**src/rtl/pb_key_encoder.sv**
```systemverilog
// -----------------------------------------------------------------------------
// pb_key_encoder
//
// Turns the raw push-button bus into a stream of debounced key codes. The pb
// bus is synchronised into the hz100 domain, priority-encoded (highest index
// wins), and debounced by a small FSM. Each accepted press pushes exactly one
// binary key index into a show-ahead FIFO that the consumer drains with pop.
//
// Parameters
//   N_KEYS      width of the pb bus; code width CW = $clog2(N_KEYS)
//   DEBOUNCE    identical synced samples needed to accept a press or a
//               release (2..15)
//   FIFO_DEPTH  code FIFO entries, power of two
//
// Ports
//   hz100     in   1       system clock, rising edge
//   reset     in   1       asynchronous, active-low; 0 clears all state
//   pb        in   N_KEYS  raw buttons, active-high, asynchronous to hz100
//   pop       in   1       consumer takes the head code this cycle
//   code      out  CW      head-of-FIFO key index (show-ahead), 0 when empty
//   valid     out  1       FIFO non-empty
//   count     out  NW      FIFO occupancy, 0..FIFO_DEPTH
//   held      out  1       a press has been accepted and not yet released
//   overflow  out  1       sticky: a push was dropped because the FIFO was full
// -----------------------------------------------------------------------------
module pb_key_encoder #(
    parameter  int N_KEYS     = 21,
    parameter  int DEBOUNCE   = 3,
    parameter  int FIFO_DEPTH = 4,
    localparam int CW         = $clog2(N_KEYS),
    localparam int NW         = $clog2(FIFO_DEPTH + 1)
) (
    input  logic              hz100,
    input  logic              reset,
    input  logic [N_KEYS-1:0] pb,
    input  logic              pop,
    output logic [CW-1:0]     code,
    output logic              valid,
    output logic [NW-1:0]     count,
    output logic              held,
    output logic              overflow
);

    localparam int            AW       = (FIFO_DEPTH > 1) ? $clog2(FIFO_DEPTH) : 1;
    localparam logic [3:0]    DB_LAST  = 4'(DEBOUNCE - 1);
    localparam logic [NW-1:0] DEPTH_N  = NW'(FIFO_DEPTH);

    typedef enum logic [1:0] {
        S_IDLE     = 2'd0,
        S_DEBOUNCE = 2'd1,
        S_HELD     = 2'd2,
        S_RELEASE  = 2'd3
    } state_t;

    // -------------------------------------------------------------------------
    // Two-flop synchroniser. Everything downstream looks only at pb_s_q.
    // -------------------------------------------------------------------------
    logic [N_KEYS-1:0] sync1_q, sync1_d;
    logic [N_KEYS-1:0] pb_s_q,  pb_s_d;

    always_comb begin
        sync1_d = pb;
        pb_s_d  = sync1_q;
    end

    always_ff @(posedge hz100 or negedge reset) begin
        if (!reset) begin
            sync1_q <= '0;
            pb_s_q  <= '0;
        end else begin
            sync1_q <= sync1_d;
            pb_s_q  <= pb_s_d;
        end
    end

    // -------------------------------------------------------------------------
    // Priority encoder: scanning upward lets the highest set bit overwrite
    // lower ones. enc is meaningless when any is low.
    // -------------------------------------------------------------------------
    logic          any;
    logic [CW-1:0] enc;

    always_comb begin
        any = |pb_s_q;
        enc = '0;
        for (int i = 0; i < N_KEYS; i++) begin
            if (pb_s_q[i]) begin
                enc = CW'(i);
            end
        end
    end

    // -------------------------------------------------------------------------
    // Debounce FSM. cnt counts identical samples already seen in DEBOUNCE or
    // RELEASE; the DEBOUNCE-th identical sample completes the state.
    // -------------------------------------------------------------------------
    state_t        state_q, state_d;
    logic [CW-1:0] cand_q,  cand_d;
    logic [3:0]    cnt_q,   cnt_d;
    logic          held_q,  held_d;
    logic          push;

    always_comb begin
        state_d = state_q;
        cand_d  = cand_q;
        cnt_d   = cnt_q;
        push    = 1'b0;

        case (state_q)
            S_IDLE: begin
                if (any) begin
                    state_d = S_DEBOUNCE;
                    cand_d  = enc;
                    cnt_d   = 4'd1;
                end
            end
            S_DEBOUNCE: begin
                // A release or a change of winning key restarts the press.
                if (!any || (enc != cand_q)) begin
                    state_d = S_IDLE;
                    cnt_d   = 4'd0;
                end else if (cnt_q == DB_LAST) begin
                    push    = 1'b1;
                    state_d = S_HELD;
                end else begin
                    cnt_d = cnt_q + 4'd1;
                end
            end
            S_HELD: begin
                // Key changes while something is still down are ignored, and
                // there is no auto-repeat: only a full release re-arms.
                if (!any) begin
                    state_d = S_RELEASE;
                    cnt_d   = 4'd1;
                end
            end
            S_RELEASE: begin
                if (any) begin
                    // Release bounce: the key is still considered held.
                    state_d = S_HELD;
                    cnt_d   = 4'd0;
                end else if (cnt_q == DB_LAST) begin
                    state_d = S_IDLE;
                end else begin
                    cnt_d = cnt_q + 4'd1;
                end
            end
            default: begin
                state_d = S_IDLE;
                cnt_d   = 4'd0;
            end
        endcase

        // held is registered from the next state so it lines up with the FSM.
        held_d = (state_d == S_HELD) || (state_d == S_RELEASE);
    end

    always_ff @(posedge hz100 or negedge reset) begin
        if (!reset) begin
            state_q <= S_IDLE;
            cand_q  <= '0;
            cnt_q   <= '0;
            held_q  <= 1'b0;
        end else begin
            state_q <= state_d;
            cand_q  <= cand_d;
            cnt_q   <= cnt_d;
            held_q  <= held_d;
        end
    end

    // -------------------------------------------------------------------------
    // Show-ahead code FIFO. A pop on a full FIFO frees the slot the concurrent
    // push needs, so push+pop while full is accepted with no overflow.
    // -------------------------------------------------------------------------
    logic [CW-1:0] mem_q [FIFO_DEPTH];
    logic [AW-1:0] wr_q,    wr_d;
    logic [AW-1:0] rd_q,    rd_d;
    logic [NW-1:0] count_q, count_d;
    logic          ovf_q,   ovf_d;
    logic          full;
    logic          do_pop;
    logic          do_push;

    always_comb begin
        full    = (count_q == DEPTH_N);
        do_pop  = pop && (count_q != '0);
        do_push = push && (!full || do_pop);

        // Pointers rely on the power-of-two depth to wrap naturally.
        wr_d = do_push ? (wr_q + AW'(1)) : wr_q;
        rd_d = do_pop  ? (rd_q + AW'(1)) : rd_q;

        case ({do_push, do_pop})
            2'b10:   count_d = count_q + NW'(1);
            2'b01:   count_d = count_q - NW'(1);
            default: count_d = count_q;
        endcase

        ovf_d = ovf_q || (push && full && !do_pop);
    end

    always_ff @(posedge hz100 or negedge reset) begin
        if (!reset) begin
            wr_q    <= '0;
            rd_q    <= '0;
            count_q <= '0;
            ovf_q   <= 1'b0;
        end else begin
            wr_q    <= wr_d;
            rd_q    <= rd_d;
            count_q <= count_d;
            ovf_q   <= ovf_d;
        end
    end

    // Storage carries data only; emptiness is tracked by count_q, so the
    // array needs no reset.
    always_ff @(posedge hz100) begin
        if (do_push) begin
            mem_q[wr_q] <= cand_q;
        end
    end

    // -------------------------------------------------------------------------
    // Outputs
    // -------------------------------------------------------------------------
    always_comb begin
        valid    = (count_q != '0);
        code     = valid ? mem_q[rd_q] : '0;
        count    = count_q;
        held     = held_q;
        overflow = ovf_q;
    end

endmodule

```
**config.mk**
```make
export PLATFORM = ihp-sg13g2
export DESIGN_NAME = pb_key_encoder
export DESIGN_NICKNAME = d
export VERILOG_FILES = /design/src/rtl/pb_key_encoder.sv
export SDC_FILE = /design/constraint.sdc
export NUM_CORES = 1
export LEC_CHECK = 0
export BUFFER_PORTS_ARGS = -buffer_cell sg13g2_buf_2
export CORE_UTILIZATION = 55
export DETAILED_ROUTE_END_ITERATION = 8
export PLACE_DENSITY_LB_ADDON = 0.1
export SYNTH_ARGS = -nofsm -noshare
export SYNTH_HDL_FRONTEND = slang
export SYNTH_SLANG_ARGS = --single-unit
```
**constraint.sdc**
```tcl
create_clock -name hz100 -period 2.6 [get_ports hz100]
set_clock_uncertainty 0.05 [all_clocks]
set_input_delay 0.26 -clock hz100 [delete_from_list [all_inputs] [get_ports hz100]]
set_output_delay 0.26 -clock hz100 [all_outputs]
set_load 0.01 [all_outputs]
```
==> metrics.md, run 1 <==
| Metric | Value |
|---|---|
| Synthesized area | `0.00625 mm^2` |
| DP HPWL | `6340 um` |
| Crit path to | `mem_q[2][1]$_DFFE_PP_` |
| Worst slew margin | `0.795` |
| Final setup margin | `0.348 ns` |
| GR Overflow Total | `0` |
| Layout area overhead | `20.3%` |
| Crit Path Max Fanout | `6` |
| Final setup vio count | `0` |
| Vias in the first global route | `2329` |
| Chip width | `142 um` |
| Synth cell types | `31` |
| Setup CP Type | `reg2reg` |
| CTS Buffer Depth | `2` |
| Most frequent cells in the layout | `dfrbpq_1, buf_2, inv_1` |
| 1st-pass router iterations | `4` |
| Fillcell total | `464` |
| Register bit total from synthesis | `81` |
| RSZ-0062 raised after global routing | `false` |
| Worst R2R Start | `pb_s_q[14]$_DFF_PN0_` |
| Reg2reg path depth | `8` |
| Via count | `2224` |
| Final hold vios | `0` |
| First-pass GRT wire length | `14800 um` |
| FMAX | `444 MHz` |
| Worst hold path class | `in2async` |
| H-tree depth | `4` |
| Port Buffers | `34` |
| Post-synth top area cell | `dfrbpq_1` |
| Sequential share of the synthesized area | `0.635` |
| Combinational Power Share | `0.107` |
| Startpoint Class | `flop` |
| Period utilization | `0.866` |
| I/O pin total | `35` |
| Syn avg cell area | `22.6 um^2` |
| Share of layout cells above drive strength 1 | `0.150` |
| Int Power | `0.00251 W` |
| Crit end category | `flop` |
| Max-Cap Viols | `0` |
| Die area | `0.0200 mm^2` |
| Sequential share of power | `0.631` |
| Avg WL per Cell | `23.3 um` |
| PD cells | `408 mW/mm^2` |
| Status | `finished, violations left` |
| Area contributors post-synth | `dfrbpq_1, mux2_1, mux4_1` |
| Yosys top cell area share | `0.635` |
| Core Area | `0.0108 mm^2` |
| Failing checks | `max-fanout violations` |
| CTS root buf | `buf_4` |
| Mapped Cells | `277` |
| Initial antenna violation count | `0` |
| Worst-Margin Slew | `0.514 ns` |
| Ys Warns | `1` |
| RR Endpoint | `mem_q[2][1]$_DFFE_PP_` |
| CTS resizes | `0` |
| Setup slack at placement | `0.340 ns` |
| Reg2reg setup slack | `0.35 ns` |
| Critical Path RT | `2.76 ns` |
| Post-Layout Cell Count | `387` |
| Cell count after placement | `334` |
| Total CTS buffers | `17` |
| Largest net degree at the start of global routing | `17` |
| WP data arrival | `2.42 ns` |
| Setup Fix Bufs, Post-CTS | `0` |
| Layout Nets | `398` |
| Clock power frac | `0.262` |
| CP Launch Point | `pb_s_q[14]$_DFF_PN0_` |
| Sw Ratio | `0.181` |
| # diodes | `0` |
| Post-Route WL | `9000 um` |
| Leakage | `259 nW` |
| RePlAce Congestion | `0.475` |
| Setup TNS | `0 ns` |
| Worst-Skew Late Latency | `0.33 ns` |
| DRT antenna net count | `0` |
| Peak supply drop | `4.23 mV` |
| Vias per cell | `5.75` |
| Worst-path clk slew | `0.03 ns` |
| Fin. max-slew vios | `0` |
| CTS tree | `built` |
| Period minus WS final | `2.25 ns` |
| Total track usage | `0.0667` |
| Well Taps | `0` |
| 1st-iter DRT viols | `125` |
| Share of the core filled with cells | `0.694` |
| Max-fanout violation count | `1` |
| Drc violations | `0` |
| Row cnt | `27` |
| Initial Utilization | `0.577` |
| Net Switching | `0.000556 W` |
| Most common cell after layout, fill and taps aside | `dfrbpq_1` |
| Clock sink count | `81` |
| Die H | `142 um` |
-- worst min path at each step --
stage,end,start
finish,pb_s_q[5]$_DFF_PN0_,reset
global route,pb_s_q[4]$_DFF_PN0_,reset
CTS,pb_s_q[1]$_DFF_PN0_,reset
detailed placement,pb_s_q[4]$_DFF_PN0_,pb_s_d[4]$_DFF_PN0_
global placement,pb_s_q[18]$_DFF_PN0_,pb_s_d[18]$_DFF_PN0_
floorplan,pb_s_q[0]$_DFF_PN0_,pb_s_d[0]$_DFF_PN0_
-- per-layer routing --
metal	GRT usage	wire length, um
Metal3	0.0908	3480
Metal2	0.187	5370
Metal5	0	0
Metal4	0.000232	149
-- worst max-delay path: stages, from the launching register on --
cell      delay, ns
dfrbpq_1       0.22
nor4_1         0.21
nand4_1        0.22
mux2_1         0.16
o21ai_1        0.11
and4_1         0.24
nand3_1        0.30
nor4_2         0.40
mux2_1         0.23
-- logic make-up after synthesis --
| logic type | Yosys count | synth area share |
|---|---|---|
| compound gates | 34 | 0.0531 |
| xor+xnor | 7 | 0.0163 |
| buf+inv | 26 | 0.0290 |
| flops | 81 | 0.635 |
| mux | 31 | 0.106 |
| other cells | 1 | 0.00116 |
| simple gates | 97 | 0.159 |
-- flip-flops by register name, summed over array words and instances (netlist names), 2 cells and up --
signal,cells
cand_q,5
cnt_q,4
count,3
mem_q,20
pb_s_d,21
pb_s_q,21
rd_q,2
wr_q,2
-- cell type report --
type | instances | area [um^2] | area share
inverters | 18 | 98.0 | 0.0130
flip-flops and latches | 81 | 3970 | 0.528
clock buffers | 17 | 392 | 0.0521
multi-input cells | 169 | 2090 | 0.278
clock inverters | 15 | 81.6 | 0.0109
tie cells | 20 | 145 | 0.0193
repair buffers | 67 | 738 | 0.0983
-- timing repair --
action                                  4_1_cts  5_1_grt
endpoints found under the setup margin        0        0
hold buffers                                 21        0
endpoints found under the hold margin        21        0
-- power by group through the flow --
| stage | clock, W | combinational [W] | sequential, W |
|---|---|---|---|
| 2_1_floorplan | 0 | 0.000294 | 0.00189 |
| 3_3_place_gp | 0 | 0.000302 | 0.00195 |
| 3_5_place_dp | 0 | 0.000308 | 0.00195 |
| 4_1_cts | 0.000824 | 0.000328 | 0.00194 |
| 5_1_grt | 0.000880 | 0.000358 | 0.00195 |
| 6_report | 0.000805 | 0.000328 | 0.00193 |
-- synthesized netlist by cell type (all sizes together) --
library cell  count
or4               5
a221oi            2
xor2              1
a21oi             9
nor4             12
inv              18
buf               8
a21o              2
a22oi             3
nand3            10
and4              2
or3               2
tiehi             1
and3              3
nor2b             8
dfrbpq           81
nor2             15
o21ai            18
and2              4
xnor2             6
mux2             26
or2               6
nand2b            5
mux4              5
nand2            12
nor3              7
nand4             6
-- stage by stage --
step,cell area (um^2),hold WS (ns),power (W)
after floorplan,6390,0.134,0.00219
after global placement,6700,0.134,0.00225
after detailed placement,6700,0.134,0.00226
after CTS,7520,0.103,0.00309
after global routing,7520,0.0846,0.00319
final,7520,0.113,0.00307
No activity file was read; power rests on OpenSTA's default activity.
==> run 2, diff against run 1 <==
--- a/config.mk
+++ b/config.mk
@@ -5,8 +5,10 @@
 export SDC_FILE = /design/constraint.sdc
 export NUM_CORES = 1
 export LEC_CHECK = 0
+export ABC_AREA = 1
 export BUFFER_PORTS_ARGS = -buffer_cell sg13g2_buf_2
 export CORE_UTILIZATION = 55
+export CTS_CLUSTER_DIAMETER = 50
 export DETAILED_ROUTE_END_ITERATION = 8
 export PLACE_DENSITY_LB_ADDON = 0.1
 export SYNTH_ARGS = -nofsm -noshare
==> run 2 against run 1 <==
The run still ends with max-fanout violations unresolved; clock power is 0.6% higher; global-route usage down 0.61 points; hold slack worse by 0.013 ns; final cell count grew 14%; combinational power grew 50%; highest routed layer unchanged.
==> metrics.md, run 2 <==
| Metric | Value |
|---|---|
| Port Buffers | `34 (unchanged)` |
| Register bit total from synthesis | `81 (unchanged)` |
| Max-Cap Viols | `0 (unchanged)` |
| Synth cell types | `27 (-13%)` |
| Mapped Cells | `321 (+16%)` |
| I/O pin total | `35 (unchanged)` |
| Vias in the first global route | `2332 (+0.13%)` |
| Initial antenna violation count | `0 (unchanged)` |
| FMAX | `498 MHz (+12%)` |
| Post-Route WL | `7810 um (-13%)` |
| Status | `finished, violations left` |
| 1st-pass router iterations | `4 (unchanged)` |
| Row cnt | `27 (unchanged)` |
| Most frequent cell after synthesis | `dfrbpq_1` |
| Clock sink count | `81 (unchanged)` |
| Share of the core filled with cells | `0.693 (-0.00125)` |
| Worst-Skew Late Latency | `0.33 ns (about the same)` |
| Peak supply drop | `5.58 mV (+32%)` |
| CTS root buf | `buf_4` |
| Net Switching | `0.000696 W (+25%)` |
| Critical Path RT | `2.75 ns (about the same)` |
| Synthesized area | `0.00597 mm^2 (-4.4%)` |
| Final hold vios | `0 (unchanged)` |
| Via count | `2299 (+3.4%)` |
| DP HPWL | `5650 um (-11%)` |
| WP data arrival | `2.16 ns (-0.26 ns)` |
| Layout area overhead | `22.7%` |
| Setup CP Type | `reg2reg` |
| Die area | `0.0194 mm^2 (-3.3%)` |
| H-tree depth | `4 (unchanged)` |
| Initial Utilization | `0.565 (-0.0125)` |
| Chip width | `139 um (-1.7%)` |
| DRT antenna net count | `0 (unchanged)` |
| Synth top cells by count | `dfrbpq_1, nand2_1, inv_1, o21ai_1, a21oi_1` |
| Syn avg cell area | `18.6 um^2 (-17%)` |
| Well Taps | `0 (unchanged)` |
| GR Overflow Total | `0 (unchanged)` |
| Final setup vio count | `0 (unchanged)` |
| Setup TNS | `0 ns (unchanged)` |
| Sw Ratio | `0.216 (+0.0352)` |
| Sequential share of power | `0.595 (-0.036)` |
| Drc violations | `0 (unchanged)` |
| Crit end category | `flop` |
| Leakage | `251 nW (-2.9%)` |
| Worst-path clk slew | `0.03 ns (about the same)` |
| RePlAce Congestion | `0.475 (-0.11%)` |
| Avg WL per Cell | `17.8 um (-24%)` |
| Crit Path Max Fanout | `7 (+1)` |
| Die H | `139 um (-1.7%)` |
| Yosys top cell area share | `0.664 (+0.0291)` |
| Max-fanout violation count | `1 (unchanged)` |
| Worst hold slack | `0.0997 ns (-0.0128 ns)` |
| Post-synth top area cell | `dfrbpq_1` |
| Area contributors post-synth | `dfrbpq_1, nand2_1, o21ai_1` |
| Layout Nets | `451 (+13%)` |
| Largest net degree at the start of global routing | `17 (unchanged)` |
| # diodes | `0 (unchanged)` |
| Period minus WS final | `2.01 ns (-0.245 ns)` |
| Total CTS buffers | `17 (unchanged)` |
| Post-Layout Cell Count | `440 (+14%)` |
| Clock power frac | `0.252 (-0.010)` |
| Startpoint Class | `flop` |
| Core Area | `0.0106 mm^2 (-2.3%)` |
| Cell count after placement | `387 (+16%)` |
| Combinational Power Share | `0.153 (+0.046)` |
| Vias per cell | `5.23 (-9.1%)` |
| 1st-iter DRT viols | `96 (-23%)` |
| RSZ-0062 raised after global routing | `false` |
| PD cells | `438 mW/mm^2 (+7.4%)` |
| Worst slew margin | `0.871 (+0.0757)` |
| Period utilization | `0.772 (-0.0942)` |
| CTS Buffer Depth | `2 (unchanged)` |
| Worst-Margin Slew | `0.324 ns (-0.190 ns)` |
| Failing checks | `max-fanout violations` |
| Fin. max-slew vios | `0 (unchanged)` |
| First-pass GRT wire length | `13100 um (-12%)` |
| Sequential share of the synthesized area | `0.664 (+0.0291)` |
| Most frequent cells in the layout | `dfrbpq_1, inv_1, nand2_1` |
| Share of layout cells above drive strength 1 | `0.164 (+0.0138)` |
| Worst hold path class | `in2async` |
| CTS tree | `built` |
| Ys Warns | `1 (unchanged)` |
| Int Power | `0.00252 W (+0.26%)` |
| Total track usage | `0.0605 (-0.00615)` |
| Main synth FF type | `dfrbpq_1` |
| Most common cell after layout, fill and taps aside | `dfrbpq_1` |
## run 2: changes by cell type in the layout (fill, tap and decap cells not counted), sizes merged, moves of 5 or more
cell / change
mux4: -5
nand2b: -5
nor4: -9
nand2: +48
a21oi: +15
mux2: -26
nand4: -5
or2: -6
inv: +33
o21ai: +22
or4: -5
## run 2: kinds of logic (layout without fill, tap and decap cells)
kind of cell,after synthesis,in the layout,synth area share
AOI/OAI and AO/OA,66,66,0.102
xor gates and xnor gates,8,8,0.0194
buffers and inverters,54,154,0.0513
DFF,81,81,0.664
other,1,20,0.00121
and+or+nand+nor,111,111,0.162
## run 2: critical path, stage by stage, from the launching register on
cell and delay [ns]:
dfrbpq_1 0.20, nor3_2 0.11, nor2b_2 0.13, inv_1 0.05, a21oi_2 0.06, o21ai_1 0.10
xnor2_1 0.14, nor3_2 0.11, nand2_1 0.07, nor2b_2 0.06, nand2_2 0.07, nor3_2 0.12
nand2_2 0.14, nor2b_2 0.12, nand2_2 0.09, buf_1 0.15, o21ai_1 0.10
## run 2: cell type report
type	count	area, um^2
multi-input cells	185	1690
fillers	485	3250
flip-flops and latches	81	3970
repair buffers	71	767
tie cells	20	145
clock buffers	17	392
clock inverters	15	81.6
inverters	51	285
## run 2: through the flow
stage               area [um^2]  setup WS, ns  power [W]
CTS                        7330         0.582    0.00324
floorplan                  6110         0.874    0.00222
global route               7330         0.366    0.00337
detailed placement         6520         0.592    0.00240
global placement           6520         0.609    0.00240
finish                     7330         0.592    0.00321
## run 2: layer usage
metal	global-route usage	routed length, um	up-vias	share of wire
Metal5	0	0	-	0
Metal4	0.000482	249	0	0.032
Metal3	0.0871	3090	34	0.40
Metal2	0.164	4480	960	0.57
Metal1	-	-	1305	-
## run 2: repair_timing
| item | 4_1_cts | 5_1_grt |
|---|---|---|
| resized for setup | 0 | 0 |
| hold buffers | 21 | 0 |
| endpoints found under the hold margin | 21 | 0 |
| setup buffers | 0 | 0 |
## run 2: worst paths after layout
| path | start | end | slack [ns] | cells past startpoint |
|---|---|---|---|---|
| worst max-delay path | pb_s_q[14]$_DFF_PN0_ | mem_q[3][4]$_DFFE_PP_ | 0.59 | 16 |
| worst min-delay path | reset | cnt_q[2]$_DFFE_PN0P_ | 0.1 | 1 |
| worst max register to register | pb_s_q[14]$_DFF_PN0_ | mem_q[3][4]$_DFFE_PP_ | 0.59 | 16 |
| worst min register to register | pb_s_d[8]$_DFF_PN0_ | pb_s_q[8]$_DFF_PN0_ | 0.14 | 0 |
| max in group asynchronous | reset | pb_s_d[8]$_DFF_PN0_ | 1.68 | 4 |
| min in group hz100 | pb_s_d[8]$_DFF_PN0_ | pb_s_q[8]$_DFF_PN0_ | 0.14 | 0 |
## run 2: power groups by stage
stage	combinational, W	clock, W	sequential (W)
CTS	0.000495	0.000835	0.00191
finish	0.000491	0.000810	0.00191
global placement	0.000472	0	0.00193
global route	0.000555	0.000891	0.00193
floorplan	0.000309	0	0.00191
detailed placement	0.000475	0	0.00193
==> run 3, diff against run 2 <==
==> constraint.sdc (replaced) <==
create_clock -name hz100 -period 2.01 [get_ports hz100]
set_clock_uncertainty 0.05 [all_clocks]
set_input_delay 0.201 -clock hz100 [delete_from_list [all_inputs] [get_ports hz100]]
set_output_delay 0.201 -clock hz100 [all_outputs]
set_load 0.01 [all_outputs]
==> run 3 against run 2 <==
The run still ends with max-fanout violations unresolved; first-iteration DRC count down 19%; sequential share of layout area down 1.7 points; global-route usage up 0.44 points; largest cell class unchanged; via count up 3.3%; critical path type unchanged; register-to-register slack worse by 0.51 ns; clock-buffer cell count unchanged; combinational power up 33%; hold slack worse by 0.071 ns.
==> metrics.md, run 3 (synthesis results as in run 2) <==
| Metric | Value |
|---|---|
| Overall Power | `0.00417 W (+30%)` |
| Row cnt | `27 (unchanged)` |
| Worst-Skew Late Latency | `0.33 ns (about the same)` |
| RePlAce Congestion | `0.477 (+0.48%)` |
| Total track usage | `0.0649 (+0.00442)` |
| Fin. max-slew vios | `0 (unchanged)` |
| Reg2reg setup slack | `0.09 ns (-0.51 ns)` |
| FMAX | `520 MHz (+4.4%)` |
| Failing checks | `max-fanout violations` |
| Vias in the first global route | `2419 (+3.7%)` |
| CP Launch Point | `pb_s_q[20]$_DFF_PN0_` |
| Core Area | `0.0106 mm^2 (unchanged)` |
| Peak supply drop | `8.45 mV (+51%)` |
| PD cells | `550 mW/mm^2 (+25%)` |
| H-tree depth | `4 (unchanged)` |
| Layout area overhead | `27.0%` |
| CTS root buf | `buf_4` |
| First-pass GRT wire length | `14100 um (+7.9%)` |
| Setup TNS | `0 ns (unchanged)` |
| Crit path to | `mem_q[3][3]$_DFFE_PP_` |
| Max-Cap Viols | `0 (unchanged)` |
| Reg2reg path depth | `17 (+1)` |
| Clock sink count | `81 (unchanged)` |
| DRT antenna net count | `0 (unchanged)` |
| Status | `finished, violations left` |
| Die area | `0.0194 mm^2 (unchanged)` |
| Final hold vios | `0 (unchanged)` |
| Metal2 wire length | `5370 um (+20%)` |
| RR Endpoint | `mem_q[3][3]$_DFFE_PP_` |
| Initial antenna violation count | `0 (unchanged)` |
| Crit end category | `flop` |
| Cell chain of the critical path | `inv_4 > nand3_1 > buf_1 > buf_1 > nor4_1 > nor2_1 > nand2_1 > nor3_2 > nand2_1 > nor2b_2 > nand2_2 > nor3_2 > nand2_2 > nor2b_2 > nand2_2 > buf_1 > o21ai_1` |
| Cell count after placement | `391 (+1.0%)` |
| Die H | `139 um (unchanged)` |
| Largest net degree at the start of global routing | `17 (unchanged)` |
| Vias per cell | `5.13 (-1.9%)` |
| Leakage | `236 nW (-6.3%)` |
| Initial Utilization | `0.565 (unchanged)` |
| Metal4 routed WL | `79 um (-68%)` |
| I/O pin total | `35 (unchanged)` |
| Most common cell after layout, fill and taps aside | `dfrbpq_1` |
| Worst hold path class | `in2async` |
| WP data arrival | `2.07 ns (-0.09 ns)` |
| CTS tree | `built` |
| Via count | `2374 (+3.3%)` |
| Final setup margin | `0.0871 ns (-0.505 ns)` |
| Period minus WS final | `1.92 ns (-0.0847 ns)` |
| Setup CP Type | `reg2reg` |
| DP HPWL | `6060 um (+7.2%)` |
| Critical Path RT | `2.16 ns (-0.59 ns)` |
| Startpoint Class | `flop` |
| Avg WL per Cell | `18.8 um (+5.8%)` |
| 1st-iter DRT viols | `78 (-19%)` |
| Drc violations | `0 (unchanged)` |
| Post-Layout Cell Count | `463 (+5.2%)` |
| Well Taps | `0 (unchanged)` |
| Period utilization | `0.957 (+0.185)` |
| Worst slew margin | `0.896 (+0.0255)` |
| Slowest Stage Delay on Critical Path | `0.20 ns (about the same)` |
| # diodes | `0 (unchanged)` |
| Final setup vio count | `0 (unchanged)` |
| Worst-Margin Slew | `0.260 ns (-0.0641 ns)` |
| Max-fanout violation count | `1 (unchanged)` |
| Worst-path clk slew | `0.03 ns (about the same)` |
| CTS Buffer Depth | `2 (unchanged)` |
| Port Buffers | `34 (unchanged)` |
| Layout Nets | `474 (+5.1%)` |
| Post-Route WL | `8700 um (+11%)` |
| Routed wl Metal3 | `3260 um (+5.4%)` |
| Total CTS buffers | `17 (unchanged)` |
| GR Overflow Total | `0 (unchanged)` |
| RSZ-0062 raised after global routing | `true` |
| Most frequent cells in the layout | `dfrbpq_1, inv_1, nand2_1` |
| Chip width | `139 um (unchanged)` |
| Fillcell total | `485 (unchanged)` |
| Share of layout cells above drive strength 1 | `0.190 (+0.0264)` |
| 1st-pass router iterations | `4 (unchanged)` |
| Slowest CP cell | `dfrbpq_1` |
| Worst R2R Start | `pb_s_q[20]$_DFF_PN0_` |
| Share of the core filled with cells | `0.717 (+0.0243)` |
| Crit Path Max Fanout | `7 (unchanged)` |
| Setup slack at placement | `0.0695 ns (-0.523 ns)` |
## run 3: worst min path at each step
| stage | from | to | slack (ns) | depth (start not counted) |
|---|---|---|---|---|
| after floorplan | pb_s_d[0]$_DFF_PN0_ | pb_s_q[0]$_DFF_PN0_ | 0.13 | 0 |
| after global placement | pb_s_d[18]$_DFF_PN0_ | pb_s_q[18]$_DFF_PN0_ | 0.13 | 0 |
| after detailed placement | pb_s_d[14]$_DFF_PN0_ | pb_s_q[14]$_DFF_PN0_ | 0.13 | 0 |
| after CTS | reset | pb_s_q[13]$_DFF_PN0_ | 0.02 | 1 |
| after global routing | reset | pb_s_q[13]$_DFF_PN0_ | 0.004 | 1 |
| final | reset | pb_s_q[13]$_DFF_PN0_ | 0.03 | 1 |
## run 3: routing by layer
layer,vias to the layer above,track usage,share of wire
Metal4,0,0,0.0091
Metal3,23,0.0925,0.37
Metal1,1349,-,-
Metal5,-,0,0
Metal2,1002,0.178,0.62
## run 3: metrics by stage
step | cell area (um^2) | hold WS, ns
after global routing | 7590 | 0.00439
after floorplan | 6110 | 0.134
final | 7590 | 0.0289
after detailed placement | 6550 | 0.134
after global placement | 6550 | 0.135
after CTS | 7360 | 0.0198
## run 3: area by class of cell
type / instances / area, um^2 / area share
Multi-Input combinational cell: 185 / 1720 / 0.226
Inverter: 51 / 285 / 0.0375
Clock inverter: 15 / 81.6 / 0.0108
Clock buffer: 17 / 392 / 0.0516
Tie cell: 20 / 145 / 0.0191
Sequential cell: 81 / 3980 / 0.524
Timing Repair Buffer: 94 / 994 / 0.131
## run 3: timing repair
action                     in CTS  in global routing
setup endpoints to repair       0                 21
hold buffers                   21                  0
setup buffers                   0                 19
hold endpoints to repair       21                  0
gates resized for setup         0                 13
## run 3: power breakdown
part	internal [W]	total [W]	switching, W
clock	0.000622	0.00104	0.000418
combinational	0.000271	0.000655	0.000384
sequential	0.00237	0.00248	0.000103
total	0.00327	0.00417	0.000906
## run 3: worst max-delay path, delay by kind of cell, from the launching register on
kind                   cells  cell delay, ns
AO/OA/AOI/OAI              1            0.09
buffers and inverters      4            0.33
flip-flops                 1            0.20
AND/OR/NAND/NOR           12            1.14
